`config.mk`:
```
export PLATFORM = ihp-sg13g2
export DESIGN_NAME = mole_spawner_multi
export DESIGN_NICKNAME = d
export VERILOG_FILES = /design/src/rtl/mole_pkg.sv /design/src/rtl/mole_lfsr16.sv /design/src/rtl/mole_spawner_multi.sv
export SDC_FILE = /design/constraint.sdc
export NUM_CORES = 1
export LEC_CHECK = 0
export BUFFER_PORTS_ARGS = -buffer_cell sg13g2_buf_2
export CORE_MARGIN = 20
export CORE_UTILIZATION = 60
export CTS_CLUSTER_DIAMETER = 40
export DETAILED_ROUTE_END_ITERATION = 8
export GPL_ROUTABILITY_DRIVEN = 0
export PLACE_DENSITY = 0.81
export REMOVE_ABC_BUFFERS = 1
export SLEW_MARGIN = 15
export SYNTH_ARGS = -nofsm -noshare
export SYNTH_HDL_FRONTEND = slang
export SYNTH_SLANG_ARGS = --single-unit
```
`constraint.sdc`:
```
create_clock -name clk -period 3.9 [get_ports clk]
set_clock_uncertainty 0.05 [all_clocks]
set_input_delay 0.195 -clock clk [delete_from_list [all_inputs] [get_ports clk]]
set_output_delay 0.195 -clock clk [all_outputs]
set_load 0.005 [all_outputs]
```
`src/rtl/mole_pkg.sv`:
```
// Shared types, level tables and helpers for the multi-hole mole spawner.
package mole_pkg;

    typedef enum logic [1:0] {L0, L1, L2, L3} level_t;

    typedef enum logic [1:0] {IDLE, LOAD, WAIT, PICK} state_t;

    localparam int unsigned INTERVAL [4] = '{1500, 1000, 600, 300};
    localparam int unsigned LIFE     [4] = '{2000, 1400, 900, 500};

    localparam logic [15:0] LFSR_SEED = 16'hACE1;

    function automatic int unsigned popcount(input logic [31:0] v);
        int unsigned c;
        c = 0;
        for (int k = 0; k < 32; k++) begin
            c += 32'(v[k]);
        end
        return c;
    endfunction

endpackage

```
`src/rtl/mole_lfsr16.sv`:
```
// 16-bit Galois LFSR (taps 16,14,13,11) with XOR perturbation input.
module mole_lfsr16
    import mole_pkg::*;
(
    input  logic        clk,
    input  logic        rst_n,
    input  logic [15:0] perturb,
    output logic [15:0] value
);

    logic [15:0] step;
    logic [15:0] nxt;

    always_comb begin
        step = {1'b0, value[15:1]} ^ (value[0] ? 16'hB400 : 16'h0000);
        nxt  = step ^ perturb;
        // perturbation could cancel the state to zero; recover from the seed
        if (nxt == 16'h0000) begin
            nxt = LFSR_SEED;
        end
    end

    always_ff @(posedge clk or negedge rst_n) begin
        if (!rst_n) begin
            value <= LFSR_SEED;
        end else begin
            value <= nxt;
        end
    end

endmodule

```
`src/rtl/mole_spawner_multi.sv`:
```
// Multi-hole mole spawner with per-hole lifetimes and hit/expiry reporting.
// Optional MOLE_SPAWNER_WRONG_HIT_EN: wrong-hole pulse and hit-driven LFSR entropy.
module mole_spawner_multi
    import mole_pkg::*;
#(
    parameter int          N_HOLES     = 18,
    parameter int          MAX_ACTIVE  = 4,
    parameter int          TICK_DIV    = 50000,
    parameter int          MAX_MS      = 2047,
    parameter int unsigned JITTER_MASK = 'h1FF
) (
    input  logic                           clk,
    input  logic                           rst_n,
    input  logic                           enable,
    input  logic [1:0]                     level,
    input  logic [N_HOLES-1:0]             hit,
    output logic [N_HOLES-1:0]             moles,
    output logic [$clog2(N_HOLES+1)-1:0]   active_count,
    output logic                           hit_pulse,
    output logic [$clog2(N_HOLES+1)-1:0]   hit_count,
    output logic                           expire_pulse,
    output logic                           wrong_pulse,
    output logic [$clog2(MAX_MS+1)-1:0]    spawn_ms
);

    localparam int W    = $clog2(MAX_MS + 1);
    localparam int CW   = $clog2(N_HOLES + 1);
    localparam int PW   = $clog2(TICK_DIV);
    localparam int NW   = $clog2(N_HOLES);

    function automatic logic [W-1:0] sat(input int unsigned v);
        return (v > MAX_MS) ? W'(MAX_MS) : W'(v);
    endfunction

    level_t             lvl;
    state_t             state;
    logic [PW-1:0]      pre;
    logic               tick;
    logic [15:0]        lfsr;
    logic [15:0]        perturb;
    logic [NW-1:0]      cand;
    logic [CW-1:0]      probes;
    logic [N_HOLES-1:0] spawn_vec;
    logic [N_HOLES-1:0] expire_vec;
    logic [N_HOLES-1:0] hit_vec;
    logic [W-1:0]       life_ld;

    assign lvl          = level_t'(level);
    assign tick         = (pre == PW'(TICK_DIV - 1));
    assign life_ld      = sat(LIFE[lvl]);
    assign active_count = CW'(popcount(32'(moles)));
    assign hit_vec      = hit & moles;
    assign spawn_vec    = (enable && state == PICK && !moles[cand]) ?
                          (N_HOLES'(1) << cand) : '0;

    always_ff @(posedge clk or negedge rst_n) begin
        if (!rst_n) begin
            pre <= '0;
        end else begin
            pre <= tick ? '0 : pre + PW'(1);
        end
    end

    mole_lfsr16 u_lfsr (
        .clk     (clk),
        .rst_n   (rst_n),
        .perturb (perturb),
        .value   (lfsr)
    );

    always_ff @(posedge clk or negedge rst_n) begin
        if (!rst_n) begin
            state    <= IDLE;
            spawn_ms <= '0;
            cand     <= '0;
            probes   <= '0;
        end else if (!enable) begin
            state <= IDLE;
        end else begin
            unique case (state)
                IDLE: state <= LOAD;
                LOAD: begin
                    spawn_ms <= sat(INTERVAL[lvl] + (32'(lfsr) & JITTER_MASK));
                    state    <= WAIT;
                end
                WAIT: begin
                    if (spawn_ms == '0) begin
                        if (32'(active_count) < MAX_ACTIVE) begin
                            cand   <= NW'(32'(lfsr) % 32'(N_HOLES));
                            probes <= '0;
                            state  <= PICK;
                        end else begin
                            state <= LOAD;
                        end
                    end else if (tick) begin
                        spawn_ms <= spawn_ms - W'(1);
                    end
                end
                PICK: begin
                    if (!moles[cand]) begin
                        state <= LOAD;
                    end else begin
                        cand   <= (cand == NW'(N_HOLES - 1)) ? '0 : cand + NW'(1);
                        probes <= probes + CW'(1);
                        if (probes == CW'(N_HOLES - 1)) begin
                            state <= LOAD;
                        end
                    end
                end
                default: state <= IDLE;
            endcase
        end
    end

    for (genvar i = 0; i < N_HOLES; i++) begin : g_hole
        logic         lit;
        logic [W-1:0] life;

        // spawn beats a same-cycle hit; a hit beats a same-cycle expiry
        always_ff @(posedge clk or negedge rst_n) begin
            if (!rst_n) begin
                lit  <= 1'b0;
                life <= '0;
            end else if (!enable) begin
                lit <= 1'b0;
            end else if (spawn_vec[i]) begin
                lit  <= 1'b1;
                life <= life_ld;
            end else if (lit) begin
                if (hit[i] || life == '0) begin
                    lit <= 1'b0;
                end else if (tick) begin
                    life <= life - W'(1);
                end
            end
        end

        assign moles[i]      = lit;
        assign expire_vec[i] = lit && !hit[i] && (life == '0);
    end

    always_ff @(posedge clk or negedge rst_n) begin
        if (!rst_n) begin
            hit_pulse    <= 1'b0;
            hit_count    <= '0;
            expire_pulse <= 1'b0;
        end else begin
            hit_pulse    <= enable && (|hit_vec);
            hit_count    <= enable ? CW'(popcount(32'(hit_vec))) : '0;
            expire_pulse <= enable && (|expire_vec);
        end
    end

`ifdef MOLE_SPAWNER_WRONG_HIT_EN
    logic [31:0] hit32;

    assign hit32   = 32'(hit);
    assign perturb = hit32[15:0] ^ hit32[31:16];

    always_ff @(posedge clk or negedge rst_n) begin
        if (!rst_n) begin
            wrong_pulse <= 1'b0;
        end else begin
            wrong_pulse <= enable && (|(hit & ~moles));
        end
    end
`else
    assign perturb     = '0;
    assign wrong_pulse = 1'b0;
`endif

endmodule

```
==> results of run 1 <==
logic make-up after synthesis:
| kind of cell | count (synthesis) | synth area share (%) |
|---|---|---|
| compound gates | 769 | 22.0 |
| simple gates | 965 | 24.2 |
| other cells | 1 | 0.0211 |
| buf+inv | 434 | 9.48 |
| mux | 14 | 1.03 |
| flops | 278 | 39.6 |
| xor+xnor | 88 | 3.71 |
power breakdown:
part,switching [mW],internal (mW)
registers,0.0750,3.96
clock network,1.22,3.26
logic,0.271,0.178
registers in the layout, indices dropped and copies added (netlist names), 5 cells and up:
name	count
u_lfsr.value	16
hit_count	5
spawn_ms	11
g_hole.life	198
g_hole.lit	18
probes	5
cand	5
pre	16
cell type report:
type / instances / area, µm² / share of cell area, %
Clock buffer: 92 / 3960 / 10.2
Clock inverter: 26 / 187 / 0.481
Inverter: 118 / 644 / 1.66
Multi-Input combinational cell: 1836 / 17700 / 45.5
Sequential cell: 278 / 13600 / 35.1
Tie cell: 1 / 7.26 / 0.0187
Timing Repair Buffer: 342 / 2760 / 7.10
metrics by stage:
step	total power, mW	std cells	setup WS (ns)
after CTS	8.96	2650	0.000586
after global placement	4.49	2511	-0.0294
after global routing	9.15	2693	-0.294
after floorplan	4.27	2233	0.148
final	8.97	2693	-0.0531
after detailed placement	4.50	2511	-0.192
routing by layer:
metal	routed length [µm]	GRT usage (%)	share of wire, %	vias up
Metal5	165	0.0221	0.22	-
Metal4	7140	0.695	9.5	30
Metal3	30100	17.3	40	1183
Metal2	37400	31.1	50	8933
Metal1	-	-	-	9096
layout by cell type (no fill, tap or decap), types with 9 or more instances in the layout:
cell / Yosys / routed
a21o_1: 80 / 79
nand2_1: 175 / 175
or4_1: 11 / 11
nor2b_1: 40 / 37
a221oi_1: 29 / 29
nor4_1: 27 / 22
or3_1: 12 / 12
nor2_1: 283 / 280
buf_8: 10 / 15
nor3_1: 111 / 107
and3_1: 17 / 16
a21oi_1: 171 / 169
nand3b_1: 19 / 19
xnor2_1: 69 / 69
a22oi_1: 72 / 72
buf_16: 1 / 82
o21ai_1: 416 / 416
or2_1: 20 / 18
nand3_1: 70 / 70
dfrbpq_1: 278 / 272
and2_1: 62 / 60
nor4_2: 4 / 9
buf_1: 273 / 248
inv_1: 117 / 130
xor2_1: 19 / 19
buf_2: 20 / 84
nand2b_1: 88 / 87
nand4_1: 17 / 17
repair_timing:
item | CTS | global route
pin swaps | 7 | 38
hold buffers | 2 | 0
endpoints found under the hold margin | 7 | 0
endpoints found under the setup margin | 4 | 4
resized for setup | 8 | 49
setup buffers | 19 | 43
worst paths after layout:
check                                      start                 to  cells past startpoint
worst max register to register  u_lfsr.value[11]            cand[2]                     24
worst min register to register   u_lfsr.value[3]    u_lfsr.value[2]                      0
min in group asynchronous                  rst_n  g_hole[4].life[1]                      2
worst max-delay path            u_lfsr.value[11]            cand[2]                     24
worst min-delay path                      enable           state[0]                      2
max in group asynchronous                  rst_n  g_hole[1].life[1]                      7
==> run metrics, run 1 <==
Max-Cap Viols=0; Clock Tree Root=buf_8; Synth area leaders=dfrbpq_1 (40%), o21ai_1 (11%), nor2_1 (6.0%); CP arrival=4.15 ns; final core utilization=69.3%; Worst setup SP type=flip-flop; Final Hold Fails=0; total inserted antenna cells=0; Layout fillers=2538; fin crit share=101%; crit end category=flip-flop; Relative slew margins=74.4%; WL per Instance=27.8 µm; critical path required time=approximately 4 ns; Synth Cell Area=34400 µm²; Crit path largest cell delay=0.26 ns; clock buffer depth=3; reg2reg setup slack=-0.05 ns; setup_tns=-0.0550 ns; first-pass GRT wire length=114000 µm; post-synthesis cell type count=40; 1st-iter DRT viols=between 1500 and 2000; Seq/Total Area, Yosys=roughly two fifths; CTS Buf Count=76; RSZ-0062 raised after global routing=true; gr ovfl total=0; DR vias=19242; number of I/O port buffers=63; Synth Register Bits=278; share of post-route cells with drive strength above 1=between 8 and 9%; LEAKAGE=1370 nW; # Taps=0; Avg Synthesized Cell Area=around 14 µm²; Final nets=2676; leading area contributor after synthesis=dfrbpq_1; clock-pin slew on the worst setup and hold paths=0.02 ns; CP max FO=7; CP bufs+invs=6; Sink Count=278; Post-Route WL=74800 µm; fmax=253 MHz; Die H=279 µm; most numerous cell in the Yosys netlist=o21ai_1; top cell type's share of synthesized area=roughly two fifths; kind of critical path=reg -> reg; min Tclk post-route=3.95 ns; Clk Latency, worst-skew pair=0.39 ns; Core Region=56000 µm²; setup violators final=2; Hold Crit Class=in -> reg; Antenna Violating Nets Remaining=0; maximum VDD drop=2740 µV; GRT Util Overall=11.9%; Synth top cells by count=o21ai_1 (416), nor2_1 (283), dfrbpq_1 (278); hold slack=0.0225 ns; initial antenna violation count=0; I/O Pins=65; Finished Cell Area=38800 µm²; status=finished with violations; Die X=279 µm; Worst path slowest cell=a221oi_1; TritonCTS clock tree=built; delay-heaviest family, CP=compound AO/OA/AOI/OAI gates; Layout area overhead=12.9%; Main synth FF type=dfrbpq_1; synthesized instance count=around 2500; vias in the first global route=17564; cells along the critical path=buf_8 > inv_2 > o21ai_1 > a221oi_1 > a21oi_2 > o21ai_1 > buf_1 > nand3_1 > a22oi_1 > buf_2 > nand3_1 > a21o_1 > a221oi_1 > mux2_1 > a22oi_1 > buf_1 > nor4_2 > a221oi_1 > buf_1 > or4_1 > a221oi_1 > nor2_1 > mux2_1 > a221oi_1; DIE AREA=between 70000 and 80000 µm²; most used cell, CP=a221oi_1; failing checks=max-fanout violations, negative setup slack; Post-DP Area=roughly 34000 µm²; max-fanout violation count=1; Remaining DRCs=0; largest net degree at the start of global routing=17; Initial DRT Pass Iterations=5; Cell Rows=62; Final WS setup=-0.0531 ns; Post-DP HPWL=53600 µm; Pins Over Slew Limit=0; Initial Util=61.4%; via/cell ratio=7.15; Worst Max-Slew Pin Slew=0.641 ns; PwrDens=231 nW/µm²; YS warnings=1; H-tree depth=4
No activity file was read; power rests on OpenSTA's default activity.
==> run 2, diff against run 1 <==
- CTS_BUF_LIST: default -> sg13g2_buf_4 sg13g2_buf_8
- SKIP_CTS_REPAIR_TIMING: default -> 1
==> run metrics, run 2 (synthesis results as in run 1) <==
status=finished with violations; failing checks=max-fanout violations; # Taps=0 (unchanged); I/O Pins=65 (unchanged); total inserted antenna cells=0 (unchanged); worst hold start=level[1]; vias in the first global route=17244 (-1.8%); Max-Cap Viols=0 (unchanged); Worst setup SP type=flip-flop; Core Region=56000 µm² (unchanged); Cell Count, Final, Fillers Out=2690 (-0.11%); maximum VDD drop=4680 µV (+71%); first-pass GRT wire length=111000 µm (-3.1%); biggest regs=g_hole.life (198), g_hole.lit (18); largest reg by FF count=g_hole.life; min Tclk post-route=3.90 ns (-0.0563 ns); Metal3 routed WL=29500 µm (-1.9%); via/cell ratio=6.98 (-2.4%); placed cells=2511 (unchanged); fmax=257 MHz (+1.4%); CTS Buf Count=76 (unchanged); routed wl Metal4=6930 µm (-2.9%); setup violators final=0 (-2); most frequent cells in the layout=o21ai_1 (416), nor2_1 (281), dfrbpq_1 (272), buf_1 (248), nand2_1 (174); Worst Hold Depth=2 (unchanged); most used cell, CP=a221oi_1; Metal2 wire length=35800 µm (-4.3%); worst r2r src=u_lfsr.value[12]; total design power=7.16 mW (-20%); Layout fillers=2740 (+8.0%); share of post-route cells with drive strength above 1=9.03% (+0.047 points); Relative slew margins=74.5% (about the same); Worst path slowest cell=nor4_1; gr ovfl total=0 (unchanged); CP max FO=6 (-1); DR vias=18765 (-2.5%); Cell Rows=62 (unchanged); delay-heaviest family, CP=simple AND/OR/NAND/NOR gates; kind of critical path=reg -> reg; Post-Route WL=72300 µm (-3.3%); Die H=279 µm (unchanged); Worst Max-Slew Pin Slew=0.640 ns (-0.000369 ns); Sink Count=278 (unchanged); TritonCTS clock tree=built; crit end category=flip-flop; Post-DP HPWL=53600 µm (unchanged); GRT Util Overall=11.5% (-0.39 points); Layout area overhead=7.51%; Remaining DRCs=0 (unchanged); PwrDens=194 nW/µm² (-16%); Final nets=2673 (-0.11%); Crit path largest cell delay=0.28 ns (+0.02 ns); largest net degree at the start of global routing=17 (unchanged); CP arrival=4.04 ns (-0.11 ns); Antenna Violating Nets Remaining=0 (unchanged); CP Launch Point=u_lfsr.value[12]; Initial Util=61.4% (unchanged); Initial DRT Pass Iterations=5 (unchanged); H-tree depth=4 (unchanged); r2r endpoint=cand[2]; Die X=279 µm (unchanged); LEAKAGE=1420 nW (+3.3%); commonest non-fill, non-tap cell in the layout=o21ai_1; number of I/O port buffers=63 (unchanged); Clk Latency, worst-skew pair=0.33 ns (-0.06 ns); Pins Over Slew Limit=0 (unchanged); DIE AREA=78100 µm² (unchanged); Final Hold Fails=0 (unchanged); flip-flop count of the largest register after layout=198 (unchanged); max-fanout violation count=1 (unchanged); critical path required time=4.04 ns (-0.06 ns); Worst Hold End=g_hole[4].life[10]; fin crit share=99.9% (-1.4 points); clock buffer depth=3 (unchanged); CP bufs+invs=6 (unchanged); clock-pin slew on the worst setup and hold paths=0.03 ns (about the same); 1st-iter DRT viols=1550 (-9.4%); Clock Tree Root=buf_8; initial antenna violation count=0 (unchanged); WL per Instance=26.9 µm (-3.2%); hold slack=0.0821 ns (+0.0596 ns); worst r2r path cells=25 (+4.2%); Hold Crit Class=in -> reg; reg2reg setup slack=0.003 ns (+0.06 ns)
[run 2: cell count changes in the layout (fill, tap and decap cells not counted), moves of 2 or more]
cell,delta
buf_2,-2
nor3_1,-2
buf_16,-82
dlygate4sd3_1,-2
buf_4,+2
nor3_2,+2
buf_8,+79
a21oi_1,-2
a21oi_2,+2
[run 2: worst max path at each step]
stage               to  slack, ns  depth (start not counted)
2_1_floorplan  cand[2]       0.15                         19
5_1_grt        cand[2]      -0.17                         24
3_5_place_dp   cand[2]      -0.19                         22
3_3_place_gp   cand[2]      -0.03                         22
6_report       cand[2]      0.003                         25
4_1_cts        cand[2]      -0.23                         22
[run 2: cell type report]
class                   instances  area, µm²  area share, %
clock inverters                28        216          0.584
inverters                     118        644           1.74
repair buffers                339       2710           7.33
clock buffers                  90       2120           5.74
multi-input cells            1836      17700           47.7
tie cells                       1       7.26         0.0196
flip-flops and latches        278      13600           36.8
[run 2: metrics by stage]
stage | area, µm² | util, % | setup TNS [ns] | setup WS [ns]
after detailed placement | 33900 | 60.6 | -0.386 | -0.192
after floorplan | 31800 | - | 0 | 0.148
after CTS | 36300 | 64.8 | -0.530 | -0.227
final | 37000 | 66.0 | 0 | 0.00326
after global routing | 37000 | 66.0 | -0.289 | -0.166
after global placement | 33900 | 60.6 | -0.0294 | -0.0294
[run 2: routing by layer]
layer,track usage (%),vias up,share of wire [%]
Metal5,0,-,0.064
Metal4,0.728,11,9.6
Metal3,17.2,1025,41
Metal2,29.5,8648,50
Metal1,-,9081,-
[run 2: worst register-to-register path, delay by kind of cell (launching register included)]
kind	cells	stage delay [ns]
and+or+nand+nor	9	1.26
AOI/OAI and AO/OA	8	1.25
muxes	2	0.32
buffers and inverters	6	0.67
DFF	1	0.21
[run 2: power by group]
part           switching (mW)  internal, mW
clock network           0.964          1.73
logic                   0.266         0.176
registers              0.0743          3.95
total                    1.30          5.86
==> run 3, diff against run 2 <==
- SYNTH_HIERARCHICAL: default -> 1
==> run metrics, run 3 <==
GRT Util Overall=11.4% (-0.16 points); critical path required time=4.07 ns (+0.03 ns); Die X=280 µm (+0.20%); Metal2 usage=28.7% (-0.85 points); most numerous cell in the Yosys netlist=o21ai_1; failing checks=max-fanout violations, negative setup slack; Worst path slowest cell=a221oi_1; largest net degree at the start of global routing=17 (unchanged); Worst Max-Slew Pin Slew=0.568 ns (-0.0719 ns); multi-input logic area=17500 µm² (-1.2%); reg2reg setup slack=-0.18 ns (-0.18 ns); CP arrival=4.24 ns (+0.20 ns); kind of critical path=reg -> reg; placed cells=2520 (+0.36%); Layout area overhead=7.31%; H-tree depth=4 (unchanged); DR vias=18775 (+0.053%); Synth Cell Area=34600 µm² (+0.46%); Clk Latency, worst-skew pair=0.33 ns (about the same); delay-heaviest family, CP=compound AO/OA/AOI/OAI gates; top cell type's share of synthesized area=39.4% (-0.18 points); leading area contributor after synthesis=dfrbpq_1; Max-Cap Viols=0 (unchanged); setup violators final=4 (+4); YS warnings=4 (+3); largest reg by FF count=g_hole.life; I/O Pins=65 (unchanged); Pint=8.49 mW (+45%); fmax=245 MHz (-4.4%); LEAKAGE=1420 nW (+0.25%); Pins Over Slew Limit=0 (unchanged); Synth top cells by count=o21ai_1 (421), dfrbpq_1 (278), buf_1 (267); Post-Route WL=71500 µm (-1.1%); clock-pin slew on the worst setup and hold paths=0.03 ns (about the same); Hold Crit Class=in -> async; max-fanout violation count=1 (unchanged); Initial DRT Pass Iterations=5 (unchanged); Die H=280 µm (+0.20%); register area=13600 µm² (about the same); 1st-iter DRT viols=1384 (-11%); hold slack=0.0553 ns (-0.0269 ns); maximum VDD drop=18000 µV (+280%); CP max FO=7 (+1); CTS Buf Count=77 (+1.3%); Cell Rows=62 (unchanged); first-pass GRT wire length=109000 µm (-1.1%); part of the power in combinational logic=48.9% (+43 points); Final nets=2698 (+0.94%); Metal4 usage=0.626% (-0.10 points); most frequent cells in the layout=o21ai_1 (421), dfrbpq_1 (273), buf_1 (241), nand2_1 (240), nor2_1 (195); initial antenna violation count=0 (unchanged); Initial Util=61.6% (+0.16 points); Antenna Violating Nets Remaining=0 (unchanged); crit end category=flip-flop; # Taps=0 (unchanged); Post-DP HPWL=52900 µm (-1.4%); Metal3 Use GR=17.3% (+0.12 points); Sw Share=37.1% (+19 points); Seq/Total Area, Yosys=39.4% (-0.18 points); Synth area leaders=dfrbpq_1 (39%), o21ai_1 (11%), buf_1 (5.6%); number of I/O port buffers=63 (unchanged); gr ovfl total=0 (unchanged); commonest non-fill, non-tap cell in the layout=o21ai_1; worst r2r src=u_lfsr/value[11]; DIE AREA=78400 µm² (+0.39%); r2r endpoint=cand[2]; clock buffer depth=3 (unchanged); Remaining DRCs=0 (unchanged); switching power=5.02 mW (+280%); Sink Count=278 (unchanged); Avg Synthesized Cell Area=13.5 µm² (-0.13%); final core utilization=66.1% (about the same); Cell Count, Final, Fillers Out=2716 (+0.97%); share of post-route cells with drive strength above 1=9.13% (+0.098 points); vias in the first global route=17131 (-0.66%); Final WS setup=-0.178 ns (-0.181 ns); busiest grt layer=Metal2; WL per Instance=26.3 µm (-2.1%); Layout fillers=2736 (-0.15%); TritonCTS clock tree=built; status=finished with violations; Clock Tree Root=buf_8; worst r2r path cells=28 (+12%); Crit path largest cell delay=0.27 ns (about the same); Core Region=56100 µm² (+0.20%); post-synthesis cell type count=39 (-2.5%); flip-flop count of the largest register after layout=198 (unchanged); min Tclk post-route=4.08 ns (+0.181 ns); biggest regs=g_hole.life (198), g_hole.lit (18); PwrDens=364 nW/µm² (+88%); part of the power in registers=31.2% (-25 points); Synth Register Bits=278 (unchanged); Final Hold Fails=0 (unchanged); CP bufs+invs=8 (+2); clock share of power=19.9% (-18 points); fin crit share=105% (+4.6 points); RSZ-0062 raised after global routing=true; Main synth FF type=dfrbpq_1; dpl ws=-0.245 ns (-0.0529 ns); total inserted antenna cells=0 (unchanged); synthesized instance count=2564 (+0.59%); Worst setup SP type=flip-flop; via/cell ratio=6.91 (-0.90%); Relative slew margins=77.3% (+2.9 points)
==> run 3: cell count changes in the layout (fill, tap and decap cells not counted), moves of 7 or more <==
cell	previous run	this run
xnor2_1	69	77
and2_1	60	49
or4_1	11	3
nor4_1	23	16
inv_1	130	175
nand2_1	174	240
a21o_1	79	69
a22oi_1	72	111
xor2_1	19	26
a21oi_1	167	123
nor2_1	281	195
tielo	1	17
buf_1	248	241
==> run 3: through the flow <==
step                      total power [mW]  area [µm²]  TNS, ns
after CTS                             12.3       36300   -0.895
after global routing                  14.1       37100    -1.34
final                                 13.5       37100   -0.520
after global placement                9.35       34000  -0.0133
after floorplan                       8.35       32000  -0.0224
after detailed placement              9.60       34000   -0.830
==> run 3: per-layer routing <==
metal | part of all wire [%] | wire (µm)
Metal5 | 0.21 | 153
Metal4 | 8.4 | 6010
Metal3 | 41 | 29600
Metal2 | 50 | 35700
==> run 3: cells by family after synthesis <==
kind of cell           synth area share [%]
AO/OA/AOI/OAI                          21.9
XOR/XNOR                               4.33
buffers and inverters                  10.4
flip-flops                             39.4
multiplexers                           1.13
other                                0.0210
AND/OR/NAND/NOR                        22.9
==> run 3: area by class of cell <==
class / instances / share of cell area [%]
clock buffers: 88 / 5.60
clock inverters: 32 / 0.724
inverters: 168 / 2.53
multi-input cells: 1801 / 47.0
flip-flops and latches: 278 / 36.7
tie cells: 17 / 0.333
repair buffers: 332 / 7.03
==> run 3: how the worst max path moves through the flow <==
stage / from / to / slack [ns] / cells after the start
after floorplan: u_lfsr/value[10] / cand[2] / -0.02 / 21
after global placement: u_lfsr/value[11] / cand[1] / -0.01 / 22
after detailed placement: u_lfsr/value[11] / cand[2] / -0.25 / 23
after CTS: u_lfsr/value[11] / cand[2] / -0.26 / 23
after global routing: u_lfsr/value[10] / cand[1] / -0.37 / 25
final: u_lfsr/value[11] / cand[2] / -0.18 / 28
==> run 3: power by group through the flow <==
stage,combinational [mW],sequential (mW),clock (mW)
floorplan,4.13,4.22,0
global placement,5.13,4.22,0
finish,6.61,4.21,2.69
CTS,5.41,4.19,2.69
detailed placement,5.37,4.23,0
global route,7.07,4.22,2.82
==> run 3: worst register-to-register path, delay by kind of cell, from the launching register on <==
kind,cells,stage delay (ns)
and+or+nand+nor,9,1.24
buffers and inverters,8,0.90
muxes,1,0.21
DFF,1,0.20
AOI/OAI and AO/OA,10,1.37
